This run uses the ASAP7 PDK with modified .lib files. The gates' delay, capacitance and power values were changed, so the results differ from those of the original ASAP7. The other PDK files (.lef, .gds, wire RC) are unchanged.

$ cat src/rtl/fc_pkg.sv
// ---------------------------------------------------------------------------
// fc_pkg - shared buffer-type codes, channel count and scheduler states (rev 1.0)
// ---------------------------------------------------------------------------
`default_nettype none

package fc_pkg;

    localparam logic [2:0] FC_PH   = 3'b000;
    localparam logic [2:0] FC_PD   = 3'b001;
    localparam logic [2:0] FC_NPH  = 3'b010;
    localparam logic [2:0] FC_NPD  = 3'b011;
    localparam logic [2:0] FC_CPLH = 3'b100;
    localparam logic [2:0] FC_CPLD = 3'b101;

    localparam int FC_NUM_CH = 6;

    typedef enum logic [1:0] {
        IDLE = 2'd0,
        SEND = 2'd1,
        GAP  = 2'd2
    } fc_state_e;

endpackage

`default_nettype wire

$ cat src/rtl/fc_rr_arbiter.sv
// ---------------------------------------------------------------------------
// fc_rr_arbiter - combinational round-robin arbiter, search starts at ptr (rev 1.0)
// ---------------------------------------------------------------------------
`default_nettype none

module fc_rr_arbiter #(
    parameter int N     = 6,
    parameter int IDX_W = 3
) (
    input  logic [N-1:0]     req,
    input  logic [IDX_W-1:0] ptr,
    output logic [N-1:0]     gnt,
    output logic [IDX_W-1:0] gnt_idx
);

    logic found;
    int   j;

    always_comb begin
        gnt     = '0;
        gnt_idx = '0;
        found   = 1'b0;
        j       = 0;
        for (int k = 0; k < N; k++) begin
            j = int'(ptr) + k;
            if (j >= N) begin
                j = j - N;
            end
            if (!found && req[j]) begin
                found   = 1'b1;
                gnt[j]  = 1'b1;
                gnt_idx = IDX_W'(j);
            end
        end
    end

endmodule

`default_nettype wire

$ cat src/rtl/fc_update_scheduler.sv
// ---------------------------------------------------------------------------
// fc_update_scheduler - UpdateFC advertisement scheduler for six credit buffers (rev 1.0)
// ---------------------------------------------------------------------------
`default_nettype none

module fc_update_scheduler
    import fc_pkg::*;
#(
    parameter int CNT_W          = 8,
    parameter int REFRESH_CYCLES = 1024,
    parameter int MIN_GAP        = 1
) (
    input  logic                          clk,
    input  logic                          rst,
    input  logic                          link_up,
    input  logic [6*(CNT_W+3)-1:0]        fc_limit_i,
    input  logic                          dllp_ready,
    output logic                          dllp_valid,
    output logic [2:0]                    dllp_type,
    output logic [CNT_W-1:0]              dllp_credit,
    output logic [5:0]                    pending_o
);

    localparam int LW    = CNT_W + 3;
    localparam int TMR_W = (REFRESH_CYCLES > 2) ? $clog2(REFRESH_CYCLES) : 1;

    fc_state_e                           state_q, state_d;
    logic                                link_q, link_d;
    logic [TMR_W-1:0]                    timer_q, timer_d;
    logic [FC_NUM_CH-1:0]                force_q, force_d;
    logic [FC_NUM_CH-1:0][CNT_W-1:0]     adv_q, adv_d;
    logic [2:0]                          rr_ptr_q, rr_ptr_d;
    logic [3:0]                          gap_q, gap_d;
    logic [2:0]                          type_q, type_d;
    logic [CNT_W-1:0]                    credit_q, credit_d;
    logic [FC_NUM_CH-1:0]                sel_q, sel_d;
    logic [FC_NUM_CH-1:0]                pending_q, pending_d;

    logic [FC_NUM_CH-1:0]                chg;
    logic [FC_NUM_CH-1:0]                pending;
    logic [FC_NUM_CH-1:0]                gnt;
    logic [2:0]                          gnt_idx;
    logic                                expire;
    logic                                accept;
    logic                                arb_ok;
    int                                  base;

    fc_rr_arbiter #(
        .N     (FC_NUM_CH),
        .IDX_W (3)
    ) u_arb (
        .req     (pending),
        .ptr     (rr_ptr_q),
        .gnt     (gnt),
        .gnt_idx (gnt_idx)
    );

    always_comb begin
        for (int i = 0; i < FC_NUM_CH; i++) begin
            chg[i] = (fc_limit_i[i*LW +: CNT_W] != adv_q[i]);
        end
        pending = {FC_NUM_CH{link_up}} & (chg | force_q);
    end

    assign expire = link_up && (timer_q == TMR_W'(REFRESH_CYCLES - 1));
    assign accept = (state_q == SEND) && dllp_ready && link_up;

    always_comb begin
        state_d   = state_q;
        link_d    = link_up;
        timer_d   = timer_q;
        force_d   = force_q;
        adv_d     = adv_q;
        rr_ptr_d  = rr_ptr_q;
        gap_d     = gap_q;
        type_d    = type_q;
        credit_d  = credit_q;
        sel_d     = sel_q;
        pending_d = pending;
        arb_ok    = 1'b0;
        base      = int'(gnt_idx) * LW;

        if (!link_up) begin
            timer_d = '0;
        end else if (expire) begin
            timer_d = '0;
        end else begin
            timer_d = timer_q + TMR_W'(1);
        end

        // A refresh or link-up set landing on the accept cycle overrides the clear.
        if (!link_up) begin
            force_d = '0;
        end else begin
            if (accept) begin
                force_d = force_q & ~sel_q;
            end
            if ((link_up && !link_q) || expire) begin
                force_d = '1;
            end
        end

        if (accept) begin
            for (int i = 0; i < FC_NUM_CH; i++) begin
                if (sel_q[i]) begin
                    adv_d[i] = credit_q;
                end
            end
        end

        case (state_q)
            IDLE: arb_ok = 1'b1;
            SEND: begin
                if (dllp_ready) begin
                    state_d = (MIN_GAP == 0) ? IDLE : GAP;
                    gap_d   = '0;
                end
            end
            GAP: begin
                if (gap_q == 4'(MIN_GAP - 1)) begin
                    arb_ok = 1'b1;
                end else begin
                    gap_d = gap_q + 4'd1;
                end
            end
            default: state_d = IDLE;
        endcase

        // The final gap cycle arbitrates directly so back-to-back sends keep MIN_GAP spacing.
        if (arb_ok) begin
            state_d = IDLE;
            if (|pending) begin
                state_d  = SEND;
                type_d   = fc_limit_i[base + CNT_W +: 3];
                credit_d = fc_limit_i[base +: CNT_W];
                sel_d    = gnt;
                rr_ptr_d = (gnt_idx == 3'(FC_NUM_CH - 1)) ? 3'd0 : gnt_idx + 3'd1;
            end
        end

        if (!link_up) begin
            state_d = IDLE;
        end
    end

    always_ff @(posedge clk or posedge rst) begin
        if (rst) begin
            state_q   <= IDLE;
            link_q    <= 1'b0;
            timer_q   <= '0;
            force_q   <= '0;
            adv_q     <= '0;
            rr_ptr_q  <= '0;
            gap_q     <= '0;
            type_q    <= '0;
            credit_q  <= '0;
            sel_q     <= '0;
            pending_q <= '0;
        end else begin
            state_q   <= state_d;
            link_q    <= link_d;
            timer_q   <= timer_d;
            force_q   <= force_d;
            adv_q     <= adv_d;
            rr_ptr_q  <= rr_ptr_d;
            gap_q     <= gap_d;
            type_q    <= type_d;
            credit_q  <= credit_d;
            sel_q     <= sel_d;
            pending_q <= pending_d;
        end
    end

    assign dllp_valid  = (state_q == SEND);
    assign dllp_type   = type_q;
    assign dllp_credit = credit_q;
    assign pending_o   = pending_q;

endmodule

`default_nettype wire

$ cat config.mk
export PLATFORM = asap7
export DESIGN_NAME = fc_update_scheduler
export DESIGN_NICKNAME = d
export VERILOG_FILES = /design/src/rtl/fc_pkg.sv /design/src/rtl/fc_rr_arbiter.sv /design/src/rtl/fc_update_scheduler.sv
export SDC_FILE = /design/constraint.sdc
export NUM_CORES = 1
export LEC_CHECK = 0
export ABC_AREA = 1
export BC_NLDM_LIB_FILES = /design/modified/asap7sc7p5t_AO_RVT_FF_nldm_211120.lib /design/modified/asap7sc7p5t_INVBUF_RVT_FF_nldm_220122.lib /design/modified/asap7sc7p5t_OA_RVT_FF_nldm_211120.lib /design/modified/asap7sc7p5t_SIMPLE_RVT_FF_nldm_211120.lib /design/modified/asap7sc7p5t_SEQ_RVT_FF_nldm_220123.lib
export BUFFER_PORTS_ARGS = -buffer_cell BUFx3_ASAP7_75t_R
export CAP_MARGIN = 40
export CORE_ASPECT_RATIO = 1.1
export CORE_MARGIN = 1
export CORE_UTILIZATION = 42
export CORNER = BC
export DETAILED_ROUTE_END_ITERATION = 10
export SETUP_SLACK_MARGIN = 2.0
export SLEW_MARGIN = 20
export SYNTH_ARGS = -nofsm -noshare
export SYNTH_HDL_FRONTEND = slang
export SYNTH_HIERARCHICAL = 1
export SYNTH_MINIMUM_KEEP_SIZE = 0
export SYNTH_SLANG_ARGS = --single-unit
$ cat constraint.sdc
# times in ps, capacitances in fF
create_clock -name clk -period 260 [get_ports clk]
set_clock_uncertainty 5 [all_clocks]
set_input_delay 39 -clock clk [delete_from_list [all_inputs] [get_ports clk]]
set_output_delay 39 -clock clk [all_outputs]
set_load 5 [all_outputs]
$ cat asap7_excerpts/config.mk
# Excerpt of asap7/config.mk
# The design's config.mk overrides what is set with ?=.
export DONT_USE_CELLS          = *x1p*_ASAP7* *xp*_ASAP7*
export DONT_USE_CELLS          += SDF* ICG*
export PLACE_DENSITY ?= 0.60
export MIN_ROUTING_LAYER       ?= M2
export MIN_CLK_ROUTING_LAYER   ?= M4
export MAX_ROUTING_LAYER       ?= M7
$ cat asap7_excerpts/tech.lef
# Excerpt of asap7/lef/asap7_tech_1x_201209.lef
LAYER M2
  TYPE ROUTING ;
  DIRECTION HORIZONTAL ;
  WIDTH 0.018 ;
  PITCH 0.045 0.036 ;
END M2
LAYER M3
  TYPE ROUTING ;
  DIRECTION VERTICAL ;
  PITCH 0.036 ;
  WIDTH 0.018 ;
END M3
LAYER M4
  TYPE ROUTING ;
  DIRECTION HORIZONTAL ;
  PITCH 0.048 ;
  WIDTH 0.024 ;
END M4
LAYER M5
  TYPE ROUTING ;
  DIRECTION VERTICAL ;
  PITCH 0.048 ;
  WIDTH 0.024 ;
END M5
LAYER M6
  TYPE ROUTING ;
  DIRECTION HORIZONTAL ;
  PITCH 0.064 ;
  WIDTH 0.032 ;
END M6
LAYER M7
  TYPE ROUTING ;
  DIRECTION VERTICAL ;
  PITCH 0.064 ;
  WIDTH 0.032 ;
  TYPE ROUTING ;
  DIRECTION VERTICAL ;
END M7
# Excerpt of asap7/lef/asap7sc7p5t_28_R_1x_220121a.lef
SITE asap7sc7p5t
  CLASS CORE ;
  SIZE 0.054 BY 0.270 ;
END asap7sc7p5t
$ cat asap7_excerpts/setRC.tcl
# Excerpt of asap7/setRC.tcl
# kohm/um and fF/um, for estimates until the routed wires are extracted.
set_layer_rc -layer M2 -resistance 4.62311E-02 -capacitance 1.84542E-01
set_layer_rc -layer M3 -resistance 3.63251E-02 -capacitance 1.53955E-01
set_layer_rc -layer M4 -resistance 2.03083E-02 -capacitance 1.89434E-01
set_layer_rc -layer M5 -resistance 1.93005E-02 -capacitance 1.71593E-01
set_layer_rc -layer M6 -resistance 1.18619E-02 -capacitance 1.76146E-01
set_layer_rc -layer M7 -resistance 1.25311E-02 -capacitance 1.47030E-01
set_wire_rc -signal -resistance 3.23151E-02 -capacitance 1.73323E-01
set_wire_rc -clock -resistance 5.13971E-02 -capacitance 1.44549E-01
$ cat asap7_excerpts/modified/cells.lib
/* Modified .lib (not the original ASAP7 values) */
/* An excerpt, not the whole library; the values are the modified ones that the flow read. It holds,
   for a selection of cell families, the type with the most total area after synthesis (run 1). It
   also covers part of the worst setup path after synthesis (run 1). Some of that path's arcs have
   their delay table, with only the index points near the path's slews and loads. Of an arc's
   conditions, only those that set its delay on the path are kept. The other tables are samples, cut
   to their first index points. Units and nominal conditions, the same in each file, are given once.
   Other cells, attributes and tables are omitted. */
/* /design/modified/asap7sc7p5t_AO_RVT_FF_nldm_211120.lib (modified) */
library (asap7sc7p5t_AO_RVT_FF_nldm_211120) {
  delay_model : table_lookup;
  capacitive_load_unit (1,ff);
  leakage_power_unit : "1pW";
  time_unit : "1ps";
  voltage_unit : "1V";
  nom_voltage : 0.77;
  lu_table_template (delay_template_7x7_x1) {
    variable_1 : input_net_transition;
    variable_2 : total_output_net_capacitance;
  }
  cell (AO21x1_ASAP7_75t_R) {
    area : 0.08748;
    leakage_power () {
      value : 184.534;
    }
    pin (Y) {
      direction : output;
      function : "(A1 * A2) + (B)";
    }
    pin (A1) {
      direction : input;
      capacitance : 0.651008;
      rise_capacitance : 0.651008;
      fall_capacitance : 0.642177;
    }
    pin (A2) {
      direction : input;
      capacitance : 0.665882;
      rise_capacitance : 0.665882;
      fall_capacitance : 0.665701;
    }
    pin (B) {
      direction : input;
      capacitance : 0.666186;
      rise_capacitance : 0.658159;
      fall_capacitance : 0.666186;
    }
  }
  cell (AOI21x1_ASAP7_75t_R) {
    area : 0.11664;
    pin (Y) {
      direction : output;
      function : "(!A1 * !B) + (!A2 * !B)";
      timing () {
        related_pin : "B";
        timing_sense : negative_unate;
        timing_type : combinational;
        when : "(A1 * !A2)";
        cell_rise (delay_template_7x7_x1) {
          index_1 ("5, 10, 20");
          index_2 ("0.36, 0.72, 1.44");
          values ( \
            "3.35694, 3.86287, 4.82985", \
            "4.10552, 4.61274, 5.59093", \
            "5.15962, 5.83659, 7.0659" \
          );
        }
      }
    }
    pin (A1) {
      direction : input;
      capacitance : 1.30178;
      rise_capacitance : 1.28444;
      fall_capacitance : 1.30178;
    }
    pin (A2) {
      direction : input;
      capacitance : 1.14426;
      rise_capacitance : 1.14328;
      fall_capacitance : 1.14426;
    }
    pin (B) {
      direction : input;
      capacitance : 1.3037;
      rise_capacitance : 1.3037;
      fall_capacitance : 1.30109;
    }
  }
}
/* /design/modified/asap7sc7p5t_INVBUF_RVT_FF_nldm_220122.lib (modified) */
library (asap7sc7p5t_INVBUF_RVT_FF_nldm_211120) {
  lu_table_template (delay_template_7x7_x1) {
    variable_1 : input_net_transition;
    variable_2 : total_output_net_capacitance;
  }
  cell (BUFx2_ASAP7_75t_R) {
    area : 0.0729;
    leakage_power () {
      value : 172.218;
    }
    pin (Y) {
      direction : output;
      function : "A";
      timing () {
        related_pin : "A";
        timing_sense : positive_unate;
        timing_type : combinational;
        cell_rise (delay_template_7x7_x1) {
          index_1 ("5, 10, 20");
          index_2 ("2.88, 5.76, 11.52, 23.04");
          values ( \
            "8.17873, 10.3933, 14.5837, 22.8214", \
            "9.00823, 11.2242, 15.4138, 23.6492", \
            "10.4761, 12.6864, 16.8755, 25.1167" \
          );
        }
      }
    }
    pin (A) {
      direction : input;
      capacitance : 0.703991;
      rise_capacitance : 0.703991;
      fall_capacitance : 0.703581;
    }
  }
  cell (INVx1_ASAP7_75t_R) {
    area : 0.04374;
    leakage_power () {
      value : 38.161;
    }
    pin (Y) {
      direction : output;
      function : "!A";
      timing () {
        related_pin : "A";
        timing_sense : negative_unate;
        timing_type : combinational;
        cell_fall (delay_template_7x7_x1) {
          index_1 ("10, 20, 40, 80");
          index_2 ("0.72, 1.44, 2.88, 5.76");
          values ( \
            "3.36895, 4.52392, 6.48073, 10.2455", \
            "4.2416, 5.79131, 8.18457, 12.112", \
            "5.33008, 7.41952, 10.6558, 15.5324", \
            "6.61548, 9.41925, 13.692, 20.3073" \
          );
        }
      }
    }
    pin (A) {
      direction : input;
      capacitance : 0.793111;
      rise_capacitance : 0.793066;
      fall_capacitance : 0.793111;
    }
  }
}
/* /design/modified/asap7sc7p5t_OA_RVT_FF_nldm_211120.lib (modified) */
library (asap7sc7p5t_OA_RVT_FF_nldm_211120) {
  lu_table_template (delay_template_7x7_x1) {
    variable_1 : input_net_transition;
    variable_2 : total_output_net_capacitance;
  }
  cell (OA21x2_ASAP7_75t_R) {
    area : 0.10206;
    leakage_power () {
      value : 273.488;
    }
    pin (Y) {
      direction : output;
      function : "(A1 * B) + (A2 * B)";
      timing () {
        related_pin : "A1";
        timing_sense : positive_unate;
        timing_type : combinational;
        cell_rise (delay_template_7x7_x1) {
          index_1 ("5, 10, 20");
          index_2 ("1.44, 2.88");
          values ( \
            "13.8865, 16.1333", \
            "15.184, 17.4314", \
            "17.6718, 19.896" \
          );
        }
      }
    }
    pin (A1) {
      direction : input;
      capacitance : 0.711111;
      rise_capacitance : 0.701638;
      fall_capacitance : 0.711111;
    }
    pin (A2) {
      direction : input;
      capacitance : 0.745763;
      rise_capacitance : 0.745763;
      fall_capacitance : 0.745684;
    }
    pin (B) {
      direction : input;
      capacitance : 0.731769;
      rise_capacitance : 0.731769;
      fall_capacitance : 0.72364;
    }
  }
}
/* /design/modified/asap7sc7p5t_SIMPLE_RVT_FF_nldm_211120.lib (modified) */
library (asap7sc7p5t_SIMPLE_RVT_FF_nldm_250407) {
  lu_table_template (delay_template_7x7) {
    variable_1 : input_net_transition;
    variable_2 : total_output_net_capacitance;
  }
  power_lut_template (power_template_7x7) {
    variable_1 : input_transition_time;
    variable_2 : total_output_net_capacitance;
  }
  cell (AND2x2_ASAP7_75t_R) {
    area : 0.08748;
    cell_leakage_power : 130.687;
    leakage_power () {
      value : 130.687;
    }
    pin (Y) {
      direction : output;
      function : "(A * B)";
      timing () {
        related_pin : "A";
        timing_sense : positive_unate;
        timing_type : combinational;
        cell_rise (delay_template_7x7) {
          index_1 ("20, 40, 80");
          index_2 ("1.44, 2.88");
          values ( \
            "14.6031, 16.7208", \
            "16.7128, 18.8724", \
            "19.5593, 21.7888" \
          );
        }
      }
    }
    pin (A) {
      direction : input;
      capacitance : 0.593803;
      rise_capacitance : 0.593803;
      fall_capacitance : 0.581948;
    }
    pin (B) {
      direction : input;
      capacitance : 0.605862;
      rise_capacitance : 0.604946;
      fall_capacitance : 0.605862;
    }
  }
  cell (NAND2x1_ASAP7_75t_R) {
    area : 0.08748;
    cell_leakage_power : 94.9296;
    leakage_power () {
      value : 94.9296;
    }
    pin (Y) {
      direction : output;
      function : "(!A) + (!B)";
      timing () {
        related_pin : "A";
        timing_sense : negative_unate;
        timing_type : combinational;
        cell_rise (delay_template_7x7) {
          index_1 ("5, 10");
          index_2 ("0.72, 1.44, 2.88");
          values ( \
            "5.81621, 7.3179, 10.237", \
            "7.04549, 8.55615, 11.4951" \
          );
        }
      }
      internal_power () {
        related_pin : "B";
        rise_power (power_template_7x7) {
          index_1 ("5, 10");
          index_2 ("0.72, 1.44");
          values ( \
            "0.282301, 0.308647", \
            "0.257475, 0.280333" \
          );
        }
      }
    }
    pin (A) {
      direction : input;
      capacitance : 0.863184;
      rise_capacitance : 0.863184;
      fall_capacitance : 0.836248;
    }
    pin (B) {
      direction : input;
      capacitance : 0.86444;
      rise_capacitance : 0.863152;
      fall_capacitance : 0.86444;
    }
  }
  cell (NOR2x1_ASAP7_75t_R) {
    area : 0.08748;
    cell_leakage_power : 74.3141;
    leakage_power () {
      value : 74.3141;
    }
    pin (Y) {
      direction : output;
      function : "(!A * !B)";
      timing () {
        related_pin : "A";
        timing_sense : negative_unate;
        timing_type : combinational;
        cell_fall (delay_template_7x7) {
          index_1 ("5, 10");
          index_2 ("0.72, 1.44, 2.88");
          values ( \
            "5.99122, 7.52578, 10.4872", \
            "7.28815, 8.83788, 11.8169" \
          );
        }
      }
      internal_power () {
        related_pin : "B";
        rise_power (power_template_7x7) {
          index_1 ("5, 10, 20");
          index_2 ("0.72, 1.44, 2.88");
          values ( \
            "0.763438, 0.781081, 0.795271", \
            "0.743822, 0.758453, 0.777735", \
            "0.740356, 0.747779, 0.760076" \
          );
        }
      }
    }
    pin (A) {
      direction : input;
      capacitance : 0.871552;
      rise_capacitance : 0.8422;
      fall_capacitance : 0.871552;
    }
    pin (B) {
      direction : input;
      capacitance : 0.883352;
      rise_capacitance : 0.883352;
      fall_capacitance : 0.881784;
    }
  }
  cell (OR3x1_ASAP7_75t_R) {
    area : 0.08748;
    cell_leakage_power : 101.201;
    leakage_power () {
      value : 101.201;
    }
    pin (Y) {
      direction : output;
      function : "(A) + (B) + (C)";
      timing () {
        related_pin : "A";
        timing_sense : positive_unate;
        timing_type : combinational;
        cell_rise (delay_template_7x7) {
          index_1 ("5, 10");
          index_2 ("0.72, 1.44");
          values ( \
            "6.98987, 8.44627", \
            "7.97454, 9.43278" \
          );
        }
      }
    }
    pin (A) {
      direction : input;
      capacitance : 0.784434;
      rise_capacitance : 0.784434;
      fall_capacitance : 0.78296;
    }
    pin (B) {
      direction : input;
      capacitance : 0.735824;
      rise_capacitance : 0.721752;
      fall_capacitance : 0.735824;
    }
    pin (C) {
      direction : input;
      capacitance : 0.775522;
      rise_capacitance : 0.759796;
      fall_capacitance : 0.775522;
    }
  }
  cell (TIEHIx1_ASAP7_75t_R) {
    area : 0.04374;
    cell_leakage_power : 1.1416;
    leakage_power () {
      value : 1.1416;
    }
    pin (H) {
      direction : output;
      function : "1";
    }
  }
  cell (XOR2x2_ASAP7_75t_R) {
    area : 0.16038;
    cell_leakage_power : 282.319;
    leakage_power () {
      value : 282.319;
    }
    pin (Y) {
      direction : output;
      function : "(A * !B) + (!A * B)";
      timing () {
        related_pin : "B";
        timing_sense : negative_unate;
        timing_type : combinational;
        when : "A";
        cell_fall (delay_template_7x7) {
          index_1 ("5, 10");
          index_2 ("1.44, 2.88");
          values ( \
            "12.7453, 14.1672", \
            "13.3556, 14.7784" \
          );
        }
      }
    }
    pin (A) {
      direction : input;
      capacitance : 1.01574;
      rise_capacitance : 0.937093;
      fall_capacitance : 1.01574;
    }
    pin (B) {
      direction : input;
      capacitance : 1.10337;
      rise_capacitance : 1.10337;
      fall_capacitance : 1.0967;
    }
  }
}
/* /design/modified/asap7sc7p5t_SEQ_RVT_FF_nldm_220123.lib (modified) */
library (asap7sc7p5t_SEQ_RVT_FF_nldm_220123) {
  lu_table_template (delay_template_7x7) {
    variable_1 : input_net_transition;
    variable_2 : total_output_net_capacitance;
  }
  power_lut_template (passive_power_template_7x1) {
    variable_1 : input_transition_time;
  }
  cell (DFFASRHQNx1_ASAP7_75t_R) {
    area : 0.37908;
    leakage_power () {
      value : 421.383;
    }
    pin (QN) {
      direction : output;
      function : "IQN";
      timing () {
        related_pin : "CLK";
        timing_sense : non_unate;
        timing_type : rising_edge;
        cell_rise (delay_template_7x7) {
          index_1 ("5, 10, 20");
          index_2 ("0.72, 1.44, 2.88");
          values ( \
            "24.0135, 26.3093, 30.0985", \
            "24.9984, 27.3007, 31.0917", \
            "26.7584, 29.061, 32.8517" \
          );
        }
      }
    }
    pin (CLK) {
      direction : input;
      capacitance : 0.493089;
      rise_capacitance : 0.493089;
      fall_capacitance : 0.492899;
      internal_power () {
        when : "(!D * !RESETN * !SETN * !QN)";
        rise_power (passive_power_template_7x1) {
          index_1 ("5, 10");
          values ( \
            "0.337845, 0.332957" \
          );
        }
      }
    }
    pin (D) {
      direction : input;
      capacitance : 0.61096;
      rise_capacitance : 0.61096;
      fall_capacitance : 0.608101;
    }
    pin (RESETN) {
      direction : input;
      capacitance : 0.786851;
      rise_capacitance : 0.786851;
      fall_capacitance : 0.784297;
    }
    pin (SETN) {
      direction : input;
      capacitance : 1.14117;
      rise_capacitance : 1.13887;
      fall_capacitance : 1.14117;
    }
    ff (IQN,IQNN) {
      clear : "!SETN";
      clocked_on : "CLK";
      next_state : "!D";
      preset : "!RESETN";
    }
  }
}
# results with the modified .lib
Word level (Yosys, flattened, before mapping). Index checks and enable logic that the tools add are counted.

Bits of input ports: 70. Word-level logic and storage cells: 181. Register bits after elaboration: 97. Output and inout bits: 18.

Reduce and logical (&&, ||, !) cells: 36. Shifts and indexed selects: 2. $lt $le $gt $ge: 18. Bitwise gates (word level): 9. Muxes and demuxes: 69. $mul: 1. Equal/unequal tests: 15. Add/sub/neg operators: 15.

Operators with widths (count): $ge A32 B1 Y1 const B (6); $lt A32 B5 Y1 const B (6); $mux W32 (6); $ge A32 B4 Y1 const B (5); $sub A32 B4 Y32 const B (5); $shiftx A66 B8 Y8 (1); $shiftx A66 B9 Y3 (1); $mux W6 (9); $ne A8 B8 Y1 (6); $or A6 B6 Y6 (6); $mux W1 (25); $mux W3 (7); $mux W10 (2); $bmux W1 S3 (6); $demux W1 S3 (6); $reduce_and A2 Y1 (8); $logic_and A1 B1 Y1 (15); $and A6 B6 Y6 (2); $add A10 B1 Y10 const B (1); $eq A10 B10 Y1 const B (1); $add A3 B2 Y4 const B (2); $add A3 B3 Y4 const B (2); $add A7 B4 Y8 const B (1); $mux W4 (2); other kinds (26) (34).

Depth between registers and ports, before layout. Gate-level depths: netlist (run 1).

Depth in word-level cells: 25. Mapped depth: 27. Gate-level depth less buffers: 26.

Hierarchy. Netlist (run 1), hierarchy kept.

Modules (own cells, without submodules): fc_update_scheduler (times used 1, area an instance 90.061 um^2, cells an instance 668, seq. area each 36.771 um^2); fc_rr_arbiter (times used 1, area an instance 16.038 um^2, cells an instance 158, seq. area each 0.000 um^2).

Worst setup path after synthesis (run 1). OpenSTA, ideal clock, no wires.

Path type: input to register. Start point: in fc_limit_i[51]. End point: reg credit_q[1], in the netlist dllp_credit[1]. Path buffers: 1. Setup slack: -11.2 ps. Required time: 245.5 ps. Library setup time: 9.5 ps. Stages: 23. Arrival time: 256.7 ps. Path through: XOR2x2 > NAND2x1 > NOR2x1 > NAND3x1 > AND2x2 > NAND2x1 > NAND2x1 > INVx1 > NOR2x2 > AOI21x1 > NAND3x2 > INVx1 > AND2x2 > AOI22x1 > NAND2x1 > INVx1 > BUFx2 > NOR2x1 > AO22x1 > AOI21x1 > AO32x1 > NAND2x1 > NAND2x1.

Cells in the longest elaborated chain, start to end: 24. Elaborated cells on any way between the ends: 46. Those cells by class: mul: 1; eq/ne: 1; shift: 1; mux: 29; bitwise: 2; reduce/logical: 12.

RTL lines: from (decl) (line fc_update_scheduler.sv:16) `input logic [6*(CNT_W+3)-1:0] fc_limit_i,`; $ne A8 B8 Y1 (*) (line fc_update_scheduler.sv:60) `chg[i] = (fc_limit_i[i*LW +: CNT_W] != adv_q[i]);`; $or A6 B6 Y6 (*) (line fc_update_scheduler.sv:62) `pending = {FC_NUM_CH{link_up}} & (chg | force_q);`; $and A6 B6 Y6 (*) (line fc_update_scheduler.sv:62); via pending[4] (line fc_update_scheduler.sv:40) `logic [FC_NUM_CH-1:0] pending;`; $bmux W1 S3 (line fc_rr_arbiter.sv:29) `if (!found && req[j]) begin`; $mux W1 (not written as such) (2 in a row) (line fc_rr_arbiter.sv:29); $mux W1 (line fc_rr_arbiter.sv:29); $logic_not A1 Y1 (line fc_rr_arbiter.sv:29); [9 not listed]; $logic_and A1 B1 Y1 (line fc_rr_arbiter.sv:29); $mux W1 (line fc_rr_arbiter.sv:29); $logic_not A1 Y1 (line fc_rr_arbiter.sv:29); $logic_and A1 B1 Y1 (line fc_rr_arbiter.sv:29); $mux W3 (*) (line fc_rr_arbiter.sv:29); via gnt_idx[1] (line fc_update_scheduler.sv:42) `logic [2:0] gnt_idx;`; $mul A3 B4 Y7 (*) (line fc_update_scheduler.sv:81) `base = int'(gnt_idx) * LW;`; $shiftx A66 B8 Y8 (*) (line fc_update_scheduler.sv:135) `credit_d = fc_limit_i[base +: CNT_W];`; to (signal assigned) (line fc_update_scheduler.sv:168) `credit_q <= credit_d;`; to (decl) (line fc_update_scheduler.sv:35) `logic [CNT_W-1:0] credit_q, credit_d;`.

The timed path passes the listed nets; every way through them passes the cells marked *. The select of a mux whose other input is x is not followed. A chain may end at the register's enable or synchronous reset.

Worst setup path after layout (run 1).
Start point: reg adv_q[35] (netlist bit). End point: reg credit_q[0], in the netlist dllp_credit[0].

Cells in the longest elaborated chain, start to end: 24. Elaborated cells on any way between the ends: 46. Those cells by class: mul: 1; eq/ne: 1; shift: 1; mux: 29; bitwise: 2; reduce/logical: 12.

RTL lines: from (decl) (line fc_update_scheduler.sv:31) `logic [FC_NUM_CH-1:0][CNT_W-1:0] adv_q, adv_d;`; from (signal assigned) (line fc_update_scheduler.sv:164) `adv_q <= adv_d;`; $ne A8 B8 Y1 (*) (line fc_update_scheduler.sv:60); $or A6 B6 Y6 (*) (line fc_update_scheduler.sv:62); $and A6 B6 Y6 (*) (line fc_update_scheduler.sv:62); via pending[4] (line fc_update_scheduler.sv:40); $bmux W1 S3 (line fc_rr_arbiter.sv:29); $mux W1 (not written as such) (2 in a row) (line fc_rr_arbiter.sv:29); $mux W1 (line fc_rr_arbiter.sv:29); $logic_not A1 Y1 (line fc_rr_arbiter.sv:29); [9 not listed]; $logic_and A1 B1 Y1 (line fc_rr_arbiter.sv:29); $mux W1 (line fc_rr_arbiter.sv:29); $logic_not A1 Y1 (line fc_rr_arbiter.sv:29); $logic_and A1 B1 Y1 (line fc_rr_arbiter.sv:29); $mux W3 (*) (line fc_rr_arbiter.sv:29); via gnt_idx[0] (line fc_update_scheduler.sv:42); $mul A3 B4 Y7 (*) (line fc_update_scheduler.sv:81); $shiftx A66 B8 Y8 (*) (line fc_update_scheduler.sv:135).

Marked as above.

Use of the excerpt's cells after synthesis (run 1).
Instances and area: DFFASRHQNx1 (count 97, total area 36.771 um^2); NAND2x1 (count 161, total area 14.084 um^2); NOR2x1 (count 82, total area 7.173 um^2); AO21x1 (count 81, total area 7.086 um^2); INVx1 (count 131, total area 5.730 um^2); AOI21x1 (count 43, total area 5.016 um^2); XOR2x2 (count 31, total area 4.972 um^2); OA21x2 (count 21, total area 2.143 um^2); AND2x2 (count 21, total area 1.837 um^2); BUFx2 (count 19, total area 1.385 um^2); OR3x1 (count 3, total area 0.262 um^2); TIEHIx1 (count 1, total area 0.044 um^2); other types (22) (count 135, total area 19.596 um^2); total (count 826, total area 106.099 um^2).

Worst setup path after synthesis (run 1), arc by arc. OpenSTA, ideal clock, no wires.

Path type: input to register. Input arrival: 39.0 ps.

Arcs: XOR2x2 (arc B -> Y, transitions rise -> fall, input slew 0.0 ps, fanout 1, output load 0.84 fF, cell delay 11.5 ps); NAND2x1 (arc A -> Y, transitions fall -> rise, input slew 4.7 ps, fanout 1, output load 0.84 fF, cell delay 6.0 ps); NOR2x1 (arc A -> Y, transitions rise -> fall, input slew 7.5 ps, fanout 1, output load 1.07 fF, cell delay 7.4 ps); NAND3x1 (arc B -> Y, transitions fall -> rise, input slew 8.6 ps, fanout 3, output load 2.88 fF, cell delay 12.3 ps); AND2x2 (arc A -> Y, transitions rise -> rise, input slew 20.8 ps, fanout 3, output load 2.34 fF, cell delay 16.0 ps); NAND2x1 (arc B -> Y, transitions rise -> fall, input slew 9.4 ps, fanout 1, output load 0.84 fF, cell delay 4.8 ps); NAND2x1 (arc A -> Y, transitions fall -> rise, input slew 5.8 ps, fanout 2, output load 1.66 fF, cell delay 8.0 ps); INVx1 (arc A -> Y, transitions rise -> fall, input slew 11.2 ps, fanout 3, output load 3.26 fF, cell delay 7.2 ps); NOR2x2 (arc A -> Y, transitions fall -> rise, input slew 10.3 ps, fanout 2, output load 2.42 fF, cell delay 8.1 ps); AOI21x1 (arc B -> Y, transitions rise -> fall, input slew 9.5 ps, fanout 3, output load 4.34 fF, cell delay 6.8 ps); NAND3x2 (arc A -> Y, transitions fall -> rise, input slew 12.3 ps, fanout 6, output load 6.23 fF, cell delay 12.5 ps); INVx1 (arc A -> Y, transitions rise -> fall, input slew 22.7 ps, fanout 2, output load 1.68 fF, cell delay 6.4 ps); AND2x2 (arc B -> Y, transitions fall -> fall, input slew 7.8 ps, fanout 4, output load 4.67 fF, cell delay 16.4 ps); AOI22x1 (arc A1 -> Y, transitions fall -> rise, input slew 12.5 ps, fanout 1, output load 0.86 fF, cell delay 5.9 ps); NAND2x1 (arc B -> Y, transitions rise -> fall, input slew 8.4 ps, fanout 5, output load 4.19 fF, cell delay 9.9 ps); INVx1 (arc A -> Y, transitions fall -> rise, input slew 16.1 ps, fanout 3, output load 2.08 fF, cell delay 7.1 ps); BUFx2 (arc A -> Y, transitions rise -> rise, input slew 9.3 ps, fanout 10, output load 6.09 fF, cell delay 11.3 ps); NOR2x1 (arc B -> Y, transitions rise -> fall, input slew 11.3 ps, fanout 10, output load 8.26 fF, cell delay 22.0 ps); AO22x1 (arc B1 -> Y, transitions fall -> fall, input slew 38.7 ps, fanout 1, output load 1.30 fF, cell delay 14.9 ps); AOI21x1 (arc B -> Y, transitions fall -> rise, input slew 5.9 ps, fanout 1, output load 0.47 fF, cell delay 3.6 ps); AO32x1 (arc B2 -> Y, transitions rise -> rise, input slew 7.4 ps, fanout 1, output load 0.86 fF, cell delay 9.0 ps); NAND2x1 (arc A -> Y, transitions rise -> fall, input slew 5.5 ps, fanout 1, output load 0.84 fF, cell delay 4.5 ps); NAND2x1 (arc A -> Y, transitions fall -> rise, input slew 6.8 ps, fanout 1, output load 0.61 fF, cell delay 6.0 ps).

Arrival time: 256.7 ps. Required time: 245.5 ps. Setup slack: -11.2 ps.

# results with the modified .lib
==> results of run 1 <==
cell families (layout without fill, tap and decap cells):
kind of cell	Yosys count	after routing	synth area share (%)
XOR/XNOR	45	45	6.83
buffers and inverters	162	287	7.76
AO/OA/AOI/OAI	199	199	21.8
other	1	97	0.0412
flip-flops	97	97	34.7
AND/OR/NAND/NOR	322	322	28.9
per-stage QoR:
step	setup TNS [ps]	worst slack [ps]	utilization, %
4_1_cts	0	13.2	50.7
3_3_place_gp	-1.19	-0.613	49.7
3_5_place_dp	-1.75	-0.817	49.9
2_1_floorplan	0	2.62	-
6_report	0	11.6	50.7
5_1_grt	0	2.57	50.7
power breakdown:
| part | internal [mW] | switching (mW) |
|---|---|---|
| logic | 2.07 | 2.09 |
| registers | 0.837 | 0.150 |
| clock network | 0.166 | 0.218 |
state kept, by name (all words and copies together), names as in the netlist:
signal and cells:
adv_q 48, timer_q 10, dllp_credit 8, force_q 6, pending_o 6, sel_q 6, gap_q 4, dllp_type 3
rr_ptr_q 3, state_q 2, link_q 1
final timing paths:
kind / start / endpoint / slack (ps)
setup / recovery: adv_q[35]$_DFFE_PP0P_ / dllp_credit[0]$_DFFE_PP0P_ / 12
hold / removal: link_up / link_q$_DFF_PP0_ / 17
hold reg to reg: timer_q[8]$_DFF_PP0_ / timer_q[8]$_DFF_PP0_ / 21
max in group asynchronous: rst / sel_q[4]$_DFFE_PP0P_ / 181
min in group asynchronous: rst / gap_q[0]$_DFFE_PP0P_ / 17
setup reg to reg: adv_q[35]$_DFFE_PP0P_ / dllp_credit[0]$_DFFE_PP0P_ / 12
layout by cell type, fill, tap and decap left out, types with 2 or more instances in the layout:
cell type | synthesis | layout
NAND2x1 | 161 | 159
INVx1 | 131 | 129
BUFx3 | 3 | 126
DFFASRHQNx1 | 97 | 97
TIEHIx1 | 1 | 97
AO21x1 | 81 | 81
NOR2x1 | 82 | 80
AOI21x1 | 43 | 43
XOR2x2 | 31 | 31
OA21x2 | 21 | 21
AND2x2 | 21 | 20
AND3x1 | 17 | 17
AOI211x1 | 17 | 17
NAND2x2 | 11 | 13
NAND3x1 | 12 | 12
XNOR2x2 | 12 | 12
AO32x1 | 12 | 12
AOI221x1 | 9 | 9
BUFx4 | 0 | 9
NOR2x2 | 6 | 8
BUFx6f | 3 | 8
AOI22x1 | 7 | 7
INVx2 | 4 | 6
INVx3 | 1 | 6
AO31x2 | 5 | 5
AND2x4 | 4 | 5
AO22x1 | 4 | 4
OR3x1 | 3 | 3
NOR3x1 | 2 | 2
XNOR2x1 | 2 | 2
worst max-delay path: stages, from the launching register on:
cell and delay (ps):
DFFASRHQNx1 30, XOR2x2 14, NAND2x1 6, NOR2x1 8, NAND3x1 13, AND2x2 17
NAND2x1 5, NAND2x1 8, INVx1 6, NOR2x2 8, AOI21x1 7, NAND3x2 15
BUFx3 9, AOI21x1 3, AOI21x1 5, AOI21x1 5, INVx1 5, NAND2x2 8
INVx2 11, NOR2x2 10, BUFx6f 8, AOI221x1 7, AO32x1 9, NAND2x1 5
NAND2x1 6
per-layer routing:
metal	vias to the layer above	wire (um)	GRT usage [%]	share of wire (%)
M1	2960	-	-	-
M5	0	77	2.35	3.2
M3	320	1220	19.5	50
M7	-	0	0	0
M6	0	0	0	0
M2	4194	969	21.2	40
M4	67	152	2.15	6.3
cell type report:
class / count / area share (%)
Clock buffer: 10 / 1.07
Clock inverter: 6 / 0.381
Inverter: 136 / 4.81
Multi-Input combinational cell: 566 / 48.6
Sequential cell: 97 / 29.1
Tap cell: 122 / 2.82
Tie cell: 97 / 3.36
Timing Repair Buffer: 135 / 9.82
==> impl_metrics.ini, run 1 <==
[routing]
drc_errors = 0
viasPerCell = 6.45
drt-wirelength-per-cell_um = 2.07
vias = 7541
first_iter_violations = 133
wirelength_um = 2420
dr.pass1.iters = 4
ant_nets = 0

[place]
hpwl_um = 1950
place_congestion = 0.599
place_inst = 1153
port_buffers = 87
placed_area_um2 = 124

[sta]
drv_slew = 0
relSlewSlack_pct = 78.9
rsz0062_at_grt = false
tightest_slew_ps = 67.4
period_share_pct = 95.5
fin_hold_ws_ps = 16.6
fmax_mhz = 4030
setup_viol = 0
hold_viol = 0
finalCriticalPeriod_ps = 248

[final_layout]
multi_input_area_um2 = 61.3
fillers = 1368
final_nets = 1112
syn2layout_area_growth_pct = 18.9
regArea_um2 = 36.8
drive_gt1_share_pct = 26.3
num_antenna_cells = 0
final_area_um2 = 126
stdcell_count = 1169

[yosys]
seq_area_frac_synth_pct = 34.7
synth_cell_types = 34
syn-cell-area_um2 = 106
yosysTopAreaCell = DFFASRHQNx1
synth-async-reset-ratio_pct = 100
yosysMostFrequentCell = NAND2x1
synth.area.top_cells = DFFASRHQNx1 35%, NAND2x1 13%, NOR2x1 6.8%
ys_warn_count = 33
synthCells = 826
synthTopCellsByCount = 161 x NAND2x1, 131 x INVx1, 97 x DFFASRHQNx1
synth.avg_cell_area_um2 = 0.128
ys_ff_latch = 97
netlist.area_leader.share_pct = 34.7
ys.flop_type = DFFASRHQNx1

[power_and_ir_drop]
p_leak_nw = 120
power.total_mw = 5.53
power_per_cell_area_nw_per_um2 = 43900
max-vdd-ir-drop_uv = 14200

[cts]
cts_setup_buffers = 0
cts-buffers-inserted = 9
clk_pin_slew_ps = 14
h-tree-depth = 3
clock-root-buffer = BUFx4
cts-hold-fix-buffers = 0
ctsResizeCount = 0
clock-sinks = 97
cts_tree = done
cts_max_path_buffers = 2
clock_latency_ps = 28

[die]
pin_count = 88
dieArea_um2 = 320
start_util_pct = 42.6
die_h_um = 18.7
dieWidth_um = 17.2
core_area_um2 = 249
row_count = 61

[min_path]
hp-class = in2reg
hold_depth = 2

[run_status]
status = completed

[worst_setup_path]
cp.required_ps = 272
rr_worst_depth = 24
end_kind = register
path_class = reg2reg
start_kind = register
cp.arrival_ps = 261
crit_fanout = 12

[global_routing]
grt_pass1_wl_um = 3730
grt_pass1_vias = 6944
grt_usage_pct = 9.29
grt_max_degree = 21
grt-ovfl-total = 0

[run]
cap_violations = 0
Note: power is estimated with default switching activity, not from simulation.
==> run 2, diff against run 1 <==
--- a/config.mk
+++ b/config.mk
@@ -13,6 +13,7 @@
 export CORE_MARGIN = 1
 export CORE_UTILIZATION = 42
 export CORNER = BC
+export CTS_BUF_LIST = BUFx4_ASAP7_75t_R
 export DETAILED_ROUTE_END_ITERATION = 10
 export SETUP_SLACK_MARGIN = 2.0
 export SLEW_MARGIN = 20
# results with the modified .lib
==> run 2 against run 1 <==
- sequential power hardly changed
- final cell count stayed put
- setup slack better by 0.42 ps
- global-route usage hardly changed
- clock power is 15% lower
- die area stayed put
- cell area is 0.27% lower
- critical path type unchanged
- critical endpoint unchanged
- largest power group unchanged
- highest routed layer unchanged
==> impl_metrics.ini, run 2 (synthesized netlist as in run 1, its figures left out) <==
[routing]
wirelength_um = 2420
dr.pass1.iters = 4
ant_nets = 0
vias = 7560
drc_errors = 0
drt-wirelength-per-cell_um = 2.07
viasPerCell = 6.47
first_iter_violations = 130

[power_and_ir_drop]
p_sw_mw = 2.46
power.share.sequential_pct = 18.0
intPower_mw = 3.02
p_leak_nw = 119
max-vdd-ir-drop_uv = 14200
switching_share_pct = 44.9
p_clk_share_pct = 6.0
p_comb_share_pct = 76.0
power_per_cell_area_nw_per_um2 = 43500

[cts]
h-tree-depth = 3
clock-sinks = 97
clk_pin_slew_ps = 14
cts_max_path_buffers = 2
cts-hold-fix-buffers = 0
cts_tree = done
clock-root-buffer = BUFx4
clock_latency_ps = 28
ctsResizeCount = 0
cts_setup_buffers = 0
cts-buffers-inserted = 9

[sta]
finalWorstSetupSlack_ps = 12.0
fmax_mhz = 4030
relSlewSlack_pct = 78.9
drv_slew = 0
tightest_slew_ps = 67.4
rsz0062_at_grt = false
setup_viol = 0
finalCriticalPeriod_ps = 248
period_share_pct = 95.4
hold_viol = 0

[global_routing]
grt_util_m3_pct = 19.5
gr-max-usage-layer = M2
grt_max_degree = 21
grt_pass1_vias = 6942
grt_usage_pct = 9.28
use_m2_pct = 21.2
grt_pass1_wl_um = 3730
use_m4_pct = 2.15
grt-ovfl-total = 0

[worst_setup_path]
end_kind = register
endpoint = dllp_credit[0]$_DFFE_PP0P_
cp.arrival_ps = 260
rr_worst_depth = 24
cp.required_ps = 272
worstReg2RegEnd = dllp_credit[0]$_DFFE_PP0P_
r2r_slack_ps = 12
path_class = reg2reg
cp-startpoint = adv_q[35]$_DFFE_PP0P_
r2r-start = adv_q[35]$_DFFE_PP0P_
crit_fanout = 12
start_kind = register

[final_layout]
largest_reg_flops = 48
num_antenna_cells = 0
syn2layout_area_growth_pct = 18.6
final_nets = 1112
layout_commonest_cell = NAND2x1
top_register = adv_q
final_area_um2 = 126
drive_gt1_share_pct = 26.3
final_cell_mix = 159 x NAND2x1, 129 x INVx1, 126 x BUFx3, 97 x DFFASRHQNx1, 97 x TIEHIx1

[die]
pin_count = 88
die_h_um = 18.7
dieWidth_um = 17.2
dieArea_um2 = 320
core_area_um2 = 249
start_util_pct = 42.6
row_count = 61

[min_path]
hp-class = in2reg

[run]
cap_violations = 0

[run_status]
status = completed

[place]
dp_slack_ps = -0.817
placed_area_um2 = 124
place_congestion = 0.599
hpwl_um = 1950
port_buffers = 87
[run 2: changes by cell type in the layout (fill, tap and decap cells not counted)]
cell | previous run | this run
BUFx24 | 1 | 0
INVx5 | 0 | 1
[run 2: power by group through the flow]
stage	sequential, mW	clock, mW	combinational, mW
floorplan	0.984	0	3.32
global placement	0.998	0	4.14
detailed placement	0.998	0	4.16
CTS	0.988	0.332	4.17
global route	0.998	0.349	4.33
finish	0.987	0.328	4.16
[run 2: per-stage QoR]
stage / power [mW] / instances / TNS (ps) / hold slack [ps] / utilization, %
global route: 5.68 / 1169 / 0 / 15.0 / 50.5
CTS: 5.49 / 1169 / 0 / 14.7 / 50.5
global placement: 5.14 / 1149 / -1.19 / 21.0 / 49.7
floorplan: 4.30 / 922 / 0 / 19.9 / -
detailed placement: 5.16 / 1153 / -1.75 / 20.9 / 49.9
finish: 5.48 / 1169 / 0 / 16.5 / 50.5
[run 2: critical path: stages (launching register included)]
cell	delay (ps)
DFFASRHQNx1	30
XOR2x2	14
NAND2x1	6
NOR2x1	8
NAND3x1	13
AND2x2	17
NAND2x1	5
NAND2x1	8
INVx1	6
NOR2x2	8
AOI21x1	7
NAND3x2	15
BUFx3	9
AOI21x1	3
AOI21x1	5
AOI21x1	5
INVx1	5
NAND2x2	8
INVx2	11
NOR2x2	10
BUFx6f	8
AOI221x1	7
AO32x1	9
NAND2x1	5
NAND2x1	6
[run 2: area by class of cell]
| type | instances | area [um2] |
|---|---|---|
| Tap cell | 122 | 3.56 |
| Sequential cell | 97 | 36.8 |
| Fill cell | 1370 | 123 |
| Inverter | 136 | 6.07 |
| Tie cell | 97 | 4.24 |
| Clock inverter | 7 | 0.583 |
| Clock buffer | 9 | 0.919 |
| Multi-Input combinational cell | 566 | 61.3 |
| Timing Repair Buffer | 135 | 12.4 |
[run 2: metal layers]
layer	share of wire, %	routed length, um	vias up
M7	0	0	-
M6	0	0	0
M5	3.1	75	0
M4	6.6	160	67
M3	50	1220	341
M2	40	963	4192
M1	-	-	2960
[run 2: worst min path at each step]
stage / slack [ps] / cells past startpoint / to / start
floorplan: 20 / 1 / timer_q[8]$_DFF_PP0_ / timer_q[8]$_DFF_PP0_
global placement: 21 / 1 / timer_q[8]$_DFF_PP0_ / timer_q[8]$_DFF_PP0_
detailed placement: 21 / 1 / timer_q[8]$_DFF_PP0_ / timer_q[8]$_DFF_PP0_
CTS: 15 / 2 / link_q$_DFF_PP0_ / link_up
global route: 15 / 2 / link_q$_DFF_PP0_ / link_up
finish: 16 / 2 / link_q$_DFF_PP0_ / link_up
